### config.mk
export PLATFORM = ihp-sg13g2
export DESIGN_NAME = demodulator_psk_flat
export DESIGN_NICKNAME = d
export VERILOG_FILES = /design/src/rtl/demodulator_psk_if.sv /design/src/rtl/demodulator_psk.sv /design/src/flat_wrapper.sv
export SDC_FILE = /design/constraint.sdc
export NUM_CORES = 1
export LEC_CHECK = 0
export ABC_AREA = 1
export BUFFER_PORTS_ARGS = -buffer_cell sg13g2_buf_2
export CAP_MARGIN = 20
export CELL_PAD_IN_SITES_DETAIL_PLACEMENT = 1
export CELL_PAD_IN_SITES_GLOBAL_PLACEMENT = 1
export CORE_MARGIN = 25
export CORE_UTILIZATION = 35
export DETAILED_ROUTE_END_ITERATION = 16
export PLACE_DENSITY_LB_ADDON = 0.1
export SLEW_MARGIN = 20
export SYNTH_ARGS = -nofsm -noshare
export SYNTH_HDL_FRONTEND = slang
export SYNTH_SLANG_ARGS = --single-unit
### constraint.sdc
create_clock -name clk -period 1.8 [get_ports clk]
set_input_delay 0.36 -clock clk [delete_from_list [all_inputs] [get_ports clk]]
set_output_delay 0.36 -clock clk [all_outputs]
set_load 0.02 [all_outputs]
### src/rtl/demodulator_psk_if.sv
// ============================================================================
// Module   : demodulator_psk_if
// Purpose  : FIFO write-side bundle between the PSK demodulator and the RX
//            sample FIFO.
// Signals  : write - one-cycle FIFO write strobe (demodulator -> FIFO)
//            data  - 8-bit left-aligned symbol  (demodulator -> FIFO)
//            full  - FIFO full                  (FIFO -> demodulator)
// Modports : master - demodulator side; slave - FIFO side
// Revision : 1.0 - initial release
// ============================================================================
`default_nettype none

interface demodulator_psk_if;
  logic       write;
  logic [7:0] data;
  logic       full;

  modport master (output write, output data, input full);
  modport slave  (input write, input data, output full);
endinterface

`default_nettype wire

### src/rtl/demodulator_psk.sv
// ============================================================================
// Module   : demodulator_psk
// Purpose  : Receive side of the serial PSK symbol link. Synchronises the
//            serial line, waits for a low idle run, frames on a start-bit
//            rising edge, assembles PSK_BITS_PER_SYMBOL bits per symbol
//            (MSB first, left-aligned in a byte) and writes each symbol to
//            the downstream FIFO.
// Ports    : clk      - system clock, rising edge
//            rst_n    - asynchronous active-low reset
//            enable   - 1 = run, 0 = force idle and clear counters
//            din      - serial line, asynchronous to clk
//            fifo     - demodulator_psk_if.master (write/data out, full in)
//            busy     - 1 while a frame is being received
//            overflow - sticky flag: a symbol was dropped on full
//            clr_ovf  - synchronous clear of overflow (a same-cycle set wins)
// Options  : DEMOD_EDGE_RESYNC_EN - when defined, every line edge seen during
//            a frame re-aligns the bit timing; when undefined, the timing is
//            fixed by the start edge and free-runs for the whole frame.
// Revision : 1.0 - initial release
// ============================================================================
`default_nettype none

module demodulator_psk #(
  parameter int PSK_CLKS_PER_BIT    = 4,
  parameter int PSK_BITS_PER_SYMBOL = 4,
  parameter int FRAME_SYMBOLS       = 16,
  parameter int IDLE_BITS           = 2
) (
  input  wire                      clk,
  input  wire                      rst_n,
  input  wire                      enable,
  input  wire                      din,
  input  wire                      clr_ovf,
  demodulator_psk_if.master        fifo,
  output logic                     busy,
  output logic                     overflow
);

  localparam int IDLE_TARGET = IDLE_BITS * PSK_CLKS_PER_BIT;
  localparam int LOW_W = ($clog2(IDLE_TARGET + 1) < 1) ? 1 : $clog2(IDLE_TARGET + 1);
  localparam int CLK_W = ($clog2(PSK_CLKS_PER_BIT) < 1) ? 1 : $clog2(PSK_CLKS_PER_BIT);
  localparam int BIT_W = ($clog2(PSK_BITS_PER_SYMBOL) < 1) ? 1 : $clog2(PSK_BITS_PER_SYMBOL);
  localparam int SYM_W = ($clog2(FRAME_SYMBOLS) < 1) ? 1 : $clog2(FRAME_SYMBOLS);

  localparam logic [LOW_W-1:0] LOW_LAST = LOW_W'(IDLE_TARGET - 1);
  localparam logic [CLK_W-1:0] CLK_LAST = CLK_W'(PSK_CLKS_PER_BIT - 1);
  localparam logic [CLK_W-1:0] CLK_HALF = CLK_W'(PSK_CLKS_PER_BIT / 2);
  localparam logic [BIT_W-1:0] BIT_LAST = BIT_W'(PSK_BITS_PER_SYMBOL - 1);
  localparam logic [SYM_W-1:0] SYM_LAST = SYM_W'(FRAME_SYMBOLS - 1);

  typedef enum logic [1:0] {
    ST_IDLE = 2'd0,
    ST_HUNT = 2'd1,
    ST_RUN  = 2'd2
  } state_t;

  state_t           state_q, state_d;
  logic             sync1_q, sync1_d;
  logic             sync2_q, sync2_d;
  logic             ds_dly_q, ds_dly_d;
  logic [LOW_W-1:0] low_cnt_q, low_cnt_d;
  logic [CLK_W-1:0] clks_q, clks_d;
  logic [BIT_W-1:0] bit_idx_q, bit_idx_d;
  logic [SYM_W-1:0] sym_cnt_q, sym_cnt_d;
  logic             skip_q, skip_d;
  logic [7:0]       sym_q, sym_d;
  logic             write_q, write_d;
  logic [7:0]       data_q, data_d;
  logic             overflow_q, overflow_d;

  logic             ds;
  logic             rise;
  logic             step;
  logic [2:0]       bit_pos;
  logic [7:0]       sym_next;

  assign ds   = sync2_q;
  assign rise = sync2_q & ~ds_dly_q;

  always_ff @(posedge clk or negedge rst_n) begin
    if (!rst_n) begin
      state_q    <= ST_IDLE;
      sync1_q    <= 1'b0;
      sync2_q    <= 1'b0;
      ds_dly_q   <= 1'b0;
      low_cnt_q  <= '0;
      clks_q     <= '0;
      bit_idx_q  <= '0;
      sym_cnt_q  <= '0;
      skip_q     <= 1'b0;
      sym_q      <= '0;
      write_q    <= 1'b0;
      data_q     <= '0;
      overflow_q <= 1'b0;
    end else begin
      state_q    <= state_d;
      sync1_q    <= sync1_d;
      sync2_q    <= sync2_d;
      ds_dly_q   <= ds_dly_d;
      low_cnt_q  <= low_cnt_d;
      clks_q     <= clks_d;
      bit_idx_q  <= bit_idx_d;
      sym_cnt_q  <= sym_cnt_d;
      skip_q     <= skip_d;
      sym_q      <= sym_d;
      write_q    <= write_d;
      data_q     <= data_d;
      overflow_q <= overflow_d;
    end
  end

  always_comb begin
    sync1_d    = din;
    sync2_d    = sync1_q;
    ds_dly_d   = sync2_q;
    state_d    = state_q;
    low_cnt_d  = low_cnt_q;
    clks_d     = clks_q;
    bit_idx_d  = bit_idx_q;
    sym_cnt_d  = sym_cnt_q;
    skip_d     = skip_q;
    sym_d      = sym_q;
    write_d    = 1'b0;
    data_d     = data_q;
    overflow_d = overflow_q;
    step       = 1'b0;
    bit_pos    = 3'd7 - 3'(bit_idx_q);
    sym_next   = sym_q;

    // Clear first so that an overflow event below in the same cycle wins.
    if (clr_ovf) begin
      overflow_d = 1'b0;
    end

    if (!enable) begin
      state_d   = ST_IDLE;
      low_cnt_d = '0;
      clks_d    = '0;
      bit_idx_d = '0;
      sym_cnt_d = '0;
      skip_d    = 1'b0;
      sym_d     = '0;
    end else begin
      case (state_q)
        ST_IDLE: begin
          if (ds) begin
            low_cnt_d = '0;
          end else if (low_cnt_q == LOW_LAST) begin
            low_cnt_d = '0;
            state_d   = ST_HUNT;
          end else begin
            low_cnt_d = low_cnt_q + 1'b1;
          end
        end

        ST_HUNT: begin
          if (rise) begin
            clks_d    = '0;
            bit_idx_d = '0;
            skip_d    = 1'b1;
            sym_d     = '0;
            state_d   = ST_RUN;
          end
        end

        ST_RUN: begin
          step   = (clks_q == CLK_LAST);
          clks_d = step ? '0 : clks_q + 1'b1;

`ifdef DEMOD_EDGE_RESYNC_EN
          // An edge is a bit boundary. Past the sample point the boundary
          // came early, so finish the current bit now; at or before it the
          // boundary came late, so only restart the bit timing.
          if ((sync2_q ^ ds_dly_q) && (clks_q != '0)) begin
            clks_d = '0;
            if (clks_q > CLK_HALF) begin
              step = 1'b1;
            end
          end
`endif

          // The bit index wraps modulo the symbol length, so it already
          // reads zero when the first bit of the next symbol begins.
          if (step) begin
            if (skip_q) begin
              skip_d = 1'b0;
            end else if (bit_idx_q == BIT_LAST) begin
              bit_idx_d = '0;
            end else begin
              bit_idx_d = bit_idx_q + 1'b1;
            end
          end

          if ((clks_q == CLK_HALF) && !skip_q) begin
            sym_next          = sym_q;
            sym_next[bit_pos] = ds;
            if (bit_idx_q == BIT_LAST) begin
              sym_d = '0;
              if (fifo.full) begin
                overflow_d = 1'b1;
              end else begin
                write_d = 1'b1;
                data_d  = sym_next;
              end
              if (sym_cnt_q == SYM_LAST) begin
                state_d   = ST_IDLE;
                sym_cnt_d = '0;
                clks_d    = '0;
                bit_idx_d = '0;
                skip_d    = 1'b0;
              end else begin
                sym_cnt_d = sym_cnt_q + 1'b1;
              end
            end else begin
              sym_d = sym_next;
            end
          end
        end

        default: begin
          state_d = ST_IDLE;
        end
      endcase
    end
  end

  assign fifo.write = write_q;
  assign fifo.data  = data_q;
  assign busy       = (state_q == ST_RUN);
  assign overflow   = overflow_q;

endmodule

`default_nettype wire

### src/flat_wrapper.sv
// flat-port wrapper written by rule: the top's interface ports become plain ports
module demodulator_psk_flat 
#(
  parameter int PSK_CLKS_PER_BIT    = 4,
  parameter int PSK_BITS_PER_SYMBOL = 4,
  parameter int FRAME_SYMBOLS       = 16,
  parameter int IDLE_BITS           = 2
)
  (clk, rst_n, enable, din, clr_ovf, busy, overflow, fifo_write, fifo_data, fifo_full);
  demodulator_psk_if fifo_i ();
  input  wire clk;
  input  wire rst_n;
  input  wire enable;
  input  wire din;
  input  wire clr_ovf;
  output logic busy;
  output logic overflow;
  output wire logic [$bits(fifo_i.write)-1:0] fifo_write;
  output wire logic [$bits(fifo_i.data)-1:0] fifo_data;
  input wire logic [$bits(fifo_i.full)-1:0] fifo_full;
  assign fifo_write = fifo_i.write;
  assign fifo_data = fifo_i.data;
  assign fifo_i.full = fifo_full;
  demodulator_psk #(.PSK_CLKS_PER_BIT(PSK_CLKS_PER_BIT), .PSK_BITS_PER_SYMBOL(PSK_BITS_PER_SYMBOL), .FRAME_SYMBOLS(FRAME_SYMBOLS), .IDLE_BITS(IDLE_BITS)) u_core (.clk(clk), .rst_n(rst_n), .enable(enable), .din(din), .clr_ovf(clr_ovf), .fifo(fifo_i), .busy(busy), .overflow(overflow));
endmodule
* After elaboration in Yosys (flattened, before gate mapping)
Index checks and enable logic that the tools add are counted.
** Storage, ports and cells
- Register bits after elaboration :: 36
- Latch bits :: 0
- RAM bits :: 0
- Bits in read-only memories :: 0
- Bits of input ports :: 6
- Output and inout port bits :: 11
- Word-level logic and storage cells :: 108
- Memories :: 0
** Cells by class
- Add/subtract/negate cells :: 5
- Multiply operators :: 0
- Div/mod/pow operators :: 0
- Order comparisons :: 2
- Eq/ne operators :: 18
- Shift operators :: 0
- Mux-type cells :: 58
- Bitwise gates (word level) :: 3
- Reduce and logical (&&, ||, !) cells :: 9
** Operator list (number)
- $mux W2 :: 20
- $mux W4 :: 9
- $mux W8 :: 4
- $mux W1 :: 18
- $pmux W8 S2 :: 1
- $ne A3 B2 Y1 const B :: 5
- $add A4 B1 Y4 const B :: 2
- $bwmux W8 :: 1
- $eq A2 B2 Y1 const B :: 4
- $ne A2 B1 Y1 const B :: 4
- $pmux W2 S2 :: 2
- $pmux W2 S3 :: 1
- $reduce_and A3 Y1 :: 2
- $reduce_and A6 Y1 :: 1
- $reduce_and A5 Y1 :: 1
- $add A2 B1 Y2 const B :: 2
- $eq A4 B3 Y1 const B :: 1
- $eq A4 B4 Y1 const B :: 1
- $lt A3 B4 Y1 const B :: 1
- $demux W1 S3 :: 1
- $ge A3 B1 Y1 const B :: 1
- $ne A3 B1 Y1 const B :: 1
- $ne A3 B3 Y1 const B :: 1
- $sub A3 B2 Y3 const A :: 1
- 8 further kinds :: 10

* Depth between registers and ports, before layout
Gate-level depths: netlist of run 1.
- Depth in word-level cells :: 10
- Mapped depth :: 8
- Gate-level depth less buffers :: 8

* Worst setup path before layout of run 1
Ideal clock, no wire load.
- Path kind :: input -> register
- Start :: in enable
- End :: reg u_core.bit_idx_q[0]
- Setup time :: 128 ps
- Data arrival time :: 839 ps
- Required time :: 1672 ps
- Setup slack :: 833 ps
- Stages on the path :: 7
- Buffers on the path :: 1
- Cell sequence :: buf_8 inv_1 nor2_1 nand2_1 inv_1 nand2_1 o21ai_1
** Between the ends
- Word-level cells in the longest chain between the ends :: 2
- Elaborated cells between the ends (all ways) :: 4
- Those cells by class :: 2 x eq/ne; 1 x mux; 1 x reduce/logical
** Ends and longest elaborated chain
- start, declared :: RTL line flat_wrapper.sv:13 : input wire enable;
- $ne A3 B1 Y1 (no source line) or $ne A3 B2 Y1 (tied branches)
- $reduce_and A2 Y1 (no source line)
- end signal, assigned :: RTL line demodulator_psk.sv:102 : bit_idx_q <= bit_idx_d;
- end, declared :: RTL line demodulator_psk.sv:63 : logic [BIT_W-1:0] bit_idx_q, bit_idx_d;
Parallel ways exist; a longest one is shown, timed or not.
A chain may end at the register's enable or synchronous reset.

* Worst setup path in the final report of run 1
- Start :: reg u_core.bit_idx_q[0]
- End :: reg u_core.data_q[4], in the netlist u_core.fifo.data[4]
** Between the ends
- Word-level cells in the longest chain between the ends :: 6
- Elaborated cells between the ends (all ways) :: 9
- Those cells by class :: 1 x add/sub; 2 x order compare; 1 x eq/ne; 3 x mux; 2 x reduce/logical
** Ends and longest elaborated chain
- $sub A3 B2 Y3 :: RTL line demodulator_psk.sv:127 : bit_pos = 3'd7 - 3'(bit_idx_q);
- $lt A3 B4 Y1 (implied by the code) or $ge A3 B1 Y1 (tied branches) :: RTL line demodulator_psk.sv:196 : sym_next[bit_pos] = ds;
- $logic_and A1 B1 Y1 (implied by the code) :: RTL line demodulator_psk.sv:196
- $mux W1 (implied by the code) :: RTL line demodulator_psk.sv:196
- $demux W1 S3 :: RTL line demodulator_psk.sv:196
- $bwmux W8 :: RTL line demodulator_psk.sv:196
- end signal, assigned :: RTL line demodulator_psk.sv:107 : data_q <= data_d;
- end, declared :: RTL line demodulator_psk.sv:68 : logic [7:0] data_q, data_d;
Parallel ways exist; a longest one is shown, timed or not.

==> impl_metrics.ini, run 1 <==
[timing]
slew_headroom_pct = 87.72
worstMarginPinSlew_ps = 307.9
setup_tns_ps = 0
achievable-frequency_mhz = 884.6
timing.final.setup_violations = 0
report.final.slew_viol_count = 0
timing.final.crit_period_ps = 1130
layout_worst_path_cycle_share_pct = 62.80
rsz_0062_raised_after_global_routing = no
finalHoldViolCount = 0
clock-skew-final_ps = 3.424
fanout_violations = 0
final.setup.worst_slack_ps = 669.6

[placement]
gp_congestion = 0.4872
placedCellCount = 178
hpwlAfterDp_um = 3356
pre_cts_ws_ps = 525.4
numPortBuffers = 12

[setup_path]
crit_type = flop to flop
worstSetupStartpointType = flop
cp-end-kind = flop
cp.required_ps = 1860
worstPathArrival_ps = 1200
critical_path_peak_fanout = 8

[pwr]
seqPwrFrac_pct = 70.5
share_clk_of_total_power_pct = 17.5
pwr-share-comb_pct = 12.0
internal_portion_of_total_power_mw = 1.063
p_sw_mw = 0.2769
netSwitchingFraction_pct = 20.66
finalPower_mw = 1.340
power_leakage_nw = 236.8
ir_drop_mv = 2.382
power.density_cell_area_nw_per_um2 = 502.4

[clocking]
clkLatencyLatePin_ps = 200
tritoncts.num_buffers = 5
numClockSinks = 28
cts_hold_buf = 0
cts_resized = 0
tritoncts = built
library_cell_used_as_clock_root_buffer = sg13g2_buf_4
post_cts_setup_repair_bufs = 0
clock_pin_transition_on_the_worst_setup_and_hold_timing_paths_ps = 50
ctsHtreeMaxLevel = 2
clock_path_buffers = 2

[yosys]
postSynthRegisterBits = 28
synth_mux_area_share_pct = 0
seq_area_frac_synth_pct = 54.98
synthXorXnorAreaFrac_pct = 1.746
synthDistinctLibCells = 22
ys_dominant_reg_cell = sg13g2_dfrbpq_1
synthTopCellsByArea = sg13g2_dfrbpq_1 55%, sg13g2_nand2_1 7.6%, sg13g2_o21ai_1 6.9%, sg13g2_nor2_1 6.4%, sg13g2_inv_1 4.4%
largest_family_of_logic_cells_by_synthesized_area = simple AND/OR/NAND/NOR gates
synth.avg_cell_area_um2 = 15.21
yosys_warnings = 1
syn_area_um2 = 2495
cell_count_after_synthesis = 164
synth-simple-area-share_pct = 23.86
yosysTopAreaCellShare_pct = 54.98
cell_type_with_the_highest_aggregate_area_in_the_netlist = sg13g2_dfrbpq_1
synth_compound_gate_area_share_pct = 11.05

[routing]
remaining_drc_errors = 0
detail-route-antenna-nets = 0
detailedRoute.firstIterationViolations = 33
routed_wl_um = 4323
wl_per_cell_um = 23.62
route.vias.total = 1038
drtPass1Iterations = 4
vias_per_cell = 5.672

[die]
coreArea_um2 = 6630
die_x_um = 134.4
placement_rows = 21
die_height_um = 134.4
taps = 0
floorplan.io_pins = 17
die-area_um2 = 18070
initial_core_util_pct = 37.63

[min_path]
worst_hold_path_type = flop to flop

[cells_and_area]
antennaDiodeCount = 0
nets = 191
post_route_cells_drive_above_1_share_pct = 14.21
areaGrowthSynthToFinish_pct = 6.909
instances_no_fill = 183

[global_routing]
initial_antenna_violation_count = 0
grt_max_degree = 9
vias_in_the_first_global_route = 1180
grt_first_pass_wirelength_um = 7315
gr-usage-all-layers_pct = 3.677
globalRoute.totalOverflow = 0

[job]
cap_viol_max_count = 0

[status]
outcome = finished clean
power by group through the flow:
stage | logic, mW | registers [mW] | clock network, mW
floorplan | 0.118 | 0.948 | 0
global placement | 0.157 | 0.954 | 0
detailed placement | 0.162 | 0.957 | 0
CTS | 0.163 | 0.945 | 0.246
global route | 0.189 | 0.950 | 0.267
finish | 0.161 | 0.945 | 0.234
metal layers:
metal   up-vias  global-route usage, %  wire, um  part of all wire, %
Metal3        2                  6.079      2001                   46
Metal4        0                      0        10                 0.23
Metal5        -                      0         0                    0
Metal1      578                      -         -                    -
Metal2      458                  8.941      2311                   53
worst paths after layout:
check / from / end / slack (ps) / depth (start not counted)
min reg2reg: u_core.sync1_q$_DFF_PN0_ / u_core.ds$_DFF_PN0_ / 200 / 0
max in group asynchronous: rst_n / u_core.sym_q[7]$_DFFE_PN0P_ / 1080 / 2
max reg2reg: u_core.bit_idx_q[0]$_DFFE_PN0P_ / u_core.fifo.data[4]$_DFFE_PN0P_ / 670 / 5
max: u_core.bit_idx_q[0]$_DFFE_PN0P_ / u_core.fifo.data[4]$_DFFE_PN0P_ / 670 / 5
min: u_core.sync1_q$_DFF_PN0_ / u_core.ds$_DFF_PN0_ / 200 / 0
min in group asynchronous: rst_n / u_core.sym_q[4]$_DFFE_PN0P_ / 400 / 1
stage by stage:
step | utilization [%] | instance area (um^2) | hold slack (ps)
2_1_floorplan | - | 2517 | 183.6
3_3_place_gp | 39.14 | 2595 | 186.4
3_5_place_dp | 39.14 | 2595 | 187.4
4_1_cts | 40.23 | 2667 | 201.7
5_1_grt | 40.23 | 2667 | 204.6
6_report | 40.23 | 2667 | 199.6
cells in the final DEF, fill, tap and decap left out, types with 2 or more instances in the layout:
master           Yosys  routed
sg13g2_tielo         1       4
sg13g2_nand2_2       4       4
sg13g2_o21ai_1      19      19
sg13g2_a21oi_1       9       9
sg13g2_a22oi_1       2       2
sg13g2_nand2b_1      5       5
sg13g2_dfrbpq_1     28      28
sg13g2_nand3_1       9       9
sg13g2_buf_1         4       5
sg13g2_nand2_1      26      26
sg13g2_nor2_1       22      22
sg13g2_buf_4         1       5
sg13g2_nor3_1        2       2
sg13g2_inv_2         2       2
sg13g2_nor2b_1       2       2
sg13g2_xnor2_1       3       3
sg13g2_inv_1        20      20
sg13g2_buf_2         0      12
flip-flops by register name, summed over array words and instances, names as in the netlist:
name / count
u_core.clks_q: 2
u_core.low_cnt_q: 4
u_core.state_q: 2
u_core.sym_q: 4
u_core.sym_cnt_q: 4
u_core.skip_q: 1
u_core.overflow: 1
u_core.bit_idx_q: 2
u_core.fifo.data: 4
u_core.fifo.write: 1
u_core.sync1_q: 1
u_core.ds_dly_q: 1
u_core.ds: 1
critical path, cell delays in order, from the launching register on:
cell and delay, ps:
sg13g2_dfrbpq_1 260, sg13g2_nand2_2 120, sg13g2_nor3_2 180, sg13g2_nand3b_1 150
sg13g2_buf_1 160, sg13g2_o21ai_1 130
cell usage after synthesis, types with 2 or more instances:
cell / number
sg13g2_a21oi_1: 9
sg13g2_a22oi_1: 2
sg13g2_buf_1: 4
sg13g2_dfrbpq_1: 28
sg13g2_inv_1: 20
sg13g2_inv_2: 2
sg13g2_nand2_1: 26
sg13g2_nand2_2: 4
sg13g2_nand2b_1: 5
sg13g2_nand3_1: 9
sg13g2_nor2_1: 22
sg13g2_nor2b_1: 2
sg13g2_nor3_1: 2
sg13g2_o21ai_1: 19
sg13g2_xnor2_1: 3
cells by family (layout without fill, tap and decap cells):
family	count (synthesis)	after routing
buffers and inverters	29	45
DFF	28	28
AOI/OAI and AO/OA	30	30
and+or+nand+nor	73	73
xor gates and xnor gates	3	3
other	1	4
final cells by class:
| class | instances | area, um^2 |
|---|---|---|
| tie | 4 | 29.03 |
| fill | 492 | 3963 |
| timing repair buffer | 17 | 145.2 |
| clock buffer | 5 | 72.58 |
| sequential | 28 | 1372 |
| multi-input combinational | 106 | 914.5 |
| inverter | 23 | 134.3 |
Note: power is estimated with default switching activity, not from simulation.
==> run 2: changes to the inputs <==
==> constraint.sdc (replaced) <==
create_clock -name clk -period 1 [get_ports clk]
set_input_delay 0.2 -clock clk [delete_from_list [all_inputs] [get_ports clk]]
set_output_delay 0.2 -clock clk [all_outputs]
set_load 0.02 [all_outputs]
==> impl_metrics.ini, run 2 (synthesized netlist as in run 1, its figures left out) <==
[placement]
placedCellCount = 189
numPortBuffers = 12
hpwlAfterDp_um = 3518
detailed_place.area_um2 = 2678
gp_congestion = 0.4878
pre_cts_ws_ps = 2.272

[cells_and_area]
multi_input_logic_area_um2 = 929.0
layout_common_cells = 24 x sg13g2_nand2_1, 22 x sg13g2_dfrbpq_1, 21 x sg13g2_buf_1, 20 x sg13g2_inv_1, 20 x sg13g2_nor2_1
areaGrowthSynthToFinish_pct = 14.55
instances_no_fill = 204
sequential_cell_area_um2 = 1383
post_route_cells_drive_above_1_share_pct = 20.10
fill_cells = 496
antennaDiodeCount = 0
final_util_pct = 43.10
final_common_cell = sg13g2_nand2_1
nets = 212
final_cell_area_um2 = 2858

[setup_path]
critPathMaxStageDelay_ps = 200
timing.critical_path.slowest_stage_cell = sg13g2_dfrbpq_2
reg2reg_setup_slack_ps = 60
crit_family = simple AND/OR/NAND/NOR gates
critical_path_peak_fanout = 6
r2r-start = u_core.bit_idx_q[0]$_DFFE_PN0P_
crit_path_start = u_core.bit_idx_q[0]$_DFFE_PN0P_
worstPathArrival_ps = 1020
worstSetupStartpointType = flop
worstPathBufferInverterCount = 1
crit_end = u_core.sym_cnt_q[0]$_DFFE_PN0P_
cp_cell_sequence = nand2_2 > nor3_2 > buf_2 > nand2_2 > xnor2_1 > nor2_1
cp.required_ps = 1080
worstSetupPathDepth = 6
reg_to_reg_critical_path_endpoint = u_core.sym_cnt_q[0]$_DFFE_PN0P_
r2r.worst_path.cells = 6
crit_type = flop to flop
cell_repeated_most_along_the_worst_path = sg13g2_nand2_2
cp-end-kind = flop

[pwr]
power_leakage_nw = 220.9
netSwitchingFraction_pct = 20.68
seqPwrFrac_pct = 69.1
p_sw_mw = 0.5096
power.density_cell_area_nw_per_um2 = 862.4
ir_drop_mv = 8.071
internal_portion_of_total_power_mw = 1.955
pwr-share-comb_pct = 13.9
finalPower_mw = 2.465
share_clk_of_total_power_pct = 17.0

[routing]
metal4_wirelength_um = 21
routed_wl_um = 4482
drtPass1Iterations = 4
remaining_drc_errors = 0
top_layer = Metal4
routed-wl-metal3_um = 2148
vias_per_cell = 5.608
detailedRoute.firstIterationViolations = 57
wirelength_metal2_um = 2312
detail-route-antenna-nets = 0
route.vias.total = 1144
wl_per_cell_um = 21.97

[timing]
clock-skew-final_ps = 1.950
finalHoldViolCount = 0
timing.final.setup_violations = 0
achievable-frequency_mhz = 1062
layout_worst_path_cycle_share_pct = 94.16
setup_tns_ps = 0
rsz_0062_raised_after_global_routing = yes
report.final.slew_viol_count = 0
final.setup.worst_slack_ps = 58.35
worstMarginPinSlew_ps = 170.6
slew_headroom_pct = 93.20
timing.final.crit_period_ps = 941.6
hold-worst-slack_ps = 90.70
fanout_violations = 0

[status]
outcome = finished clean

[min_path]
worst_hold_path_type = input pin to flop

[die]
placement_rows = 21
die-area_um2 = 18070
initial_core_util_pct = 37.63
taps = 0
floorplan.io_pins = 17
coreArea_um2 = 6630
die_x_um = 134.4
die_height_um = 134.4

[global_routing]
vias_in_the_first_global_route = 1286
grt_first_pass_wirelength_um = 7531
gr-usage-all-layers_pct = 3.739
initial_antenna_violation_count = 0
grt_max_degree = 9
globalRoute.totalOverflow = 0

[clocking]
numClockSinks = 28
tritoncts = built
clock_pin_transition_on_the_worst_setup_and_hold_timing_paths_ps = 50
clkLatencyLatePin_ps = 190
library_cell_used_as_clock_root_buffer = sg13g2_buf_4
clock_path_buffers = 2
tritoncts.num_buffers = 5
ctsHtreeMaxLevel = 2

[job]
cap_viol_max_count = 0
run 2: cell count changes in the layout (fill, tap and decap cells not counted), sizes merged:
cell  before  now
buf       22   43
run 2: how the worst min path moves through the flow:
stage | startpoint | cells after the start | slack (ps) | to
after global placement | u_core.sync1_q$_DFF_PN0_ | 0 | 190 | u_core.ds$_DFF_PN0_
after global routing | din | 1 | 70 | u_core.sync1_q$_DFF_PN0_
after floorplan | u_core.sync1_q$_DFF_PN0_ | 0 | 180 | u_core.ds$_DFF_PN0_
after detailed placement | u_core.sync1_q$_DFF_PN0_ | 0 | 190 | u_core.ds$_DFF_PN0_
after CTS | din | 1 | 80 | u_core.sync1_q$_DFF_PN0_
final | din | 1 | 90 | u_core.sync1_q$_DFF_PN0_
run 2: power groups by stage:
| stage | sequential [mW] | combinational, mW | clock, mW |
|---|---|---|---|
| 2_1_floorplan | 1.71 | 0.212 | 0 |
| 3_3_place_gp | 1.71 | 0.302 | 0 |
| 3_5_place_dp | 1.72 | 0.315 | 0 |
| 4_1_cts | 1.69 | 0.317 | 0.440 |
| 5_1_grt | 1.71 | 0.395 | 0.486 |
| 6_report | 1.70 | 0.344 | 0.418 |
run 2: area by class of cell:
type                            count  share of cell area, %
Sequential cell                    28                  48.38
Multi-Input combinational cell    106                  32.51
Tie cell                            4                  1.016
Clock buffer                        5                  2.540
Inverter                           23                  4.825
Timing Repair Buffer               38                  10.73
run 2: what timing repair did:
action / 4_1_cts / 5_1_grt
hold buffers: 0 / 0
pin swaps: 1 / 7
setup buffers: 3 / 8
gates cloned: 0 / 0
gates resized for setup: 1 / 13
setup endpoints to repair: 2 / 19
run 2: worst register-to-register path, stage delays in order, from the launching register on:
cell,delay [ps]
sg13g2_dfrbpq_2,200
sg13g2_nand2_2,60
sg13g2_nor3_2,160
sg13g2_buf_2,120
sg13g2_nand2_2,100
sg13g2_xnor2_1,120
sg13g2_nor2_1,60
run 2: per-layer routing:
layer | vias up | track usage, %
Metal2 | 517 | 8.451
Metal5 | - | 0
Metal3 | 6 | 6.675
Metal1 | 621 | -
Metal4 | 0 | 0
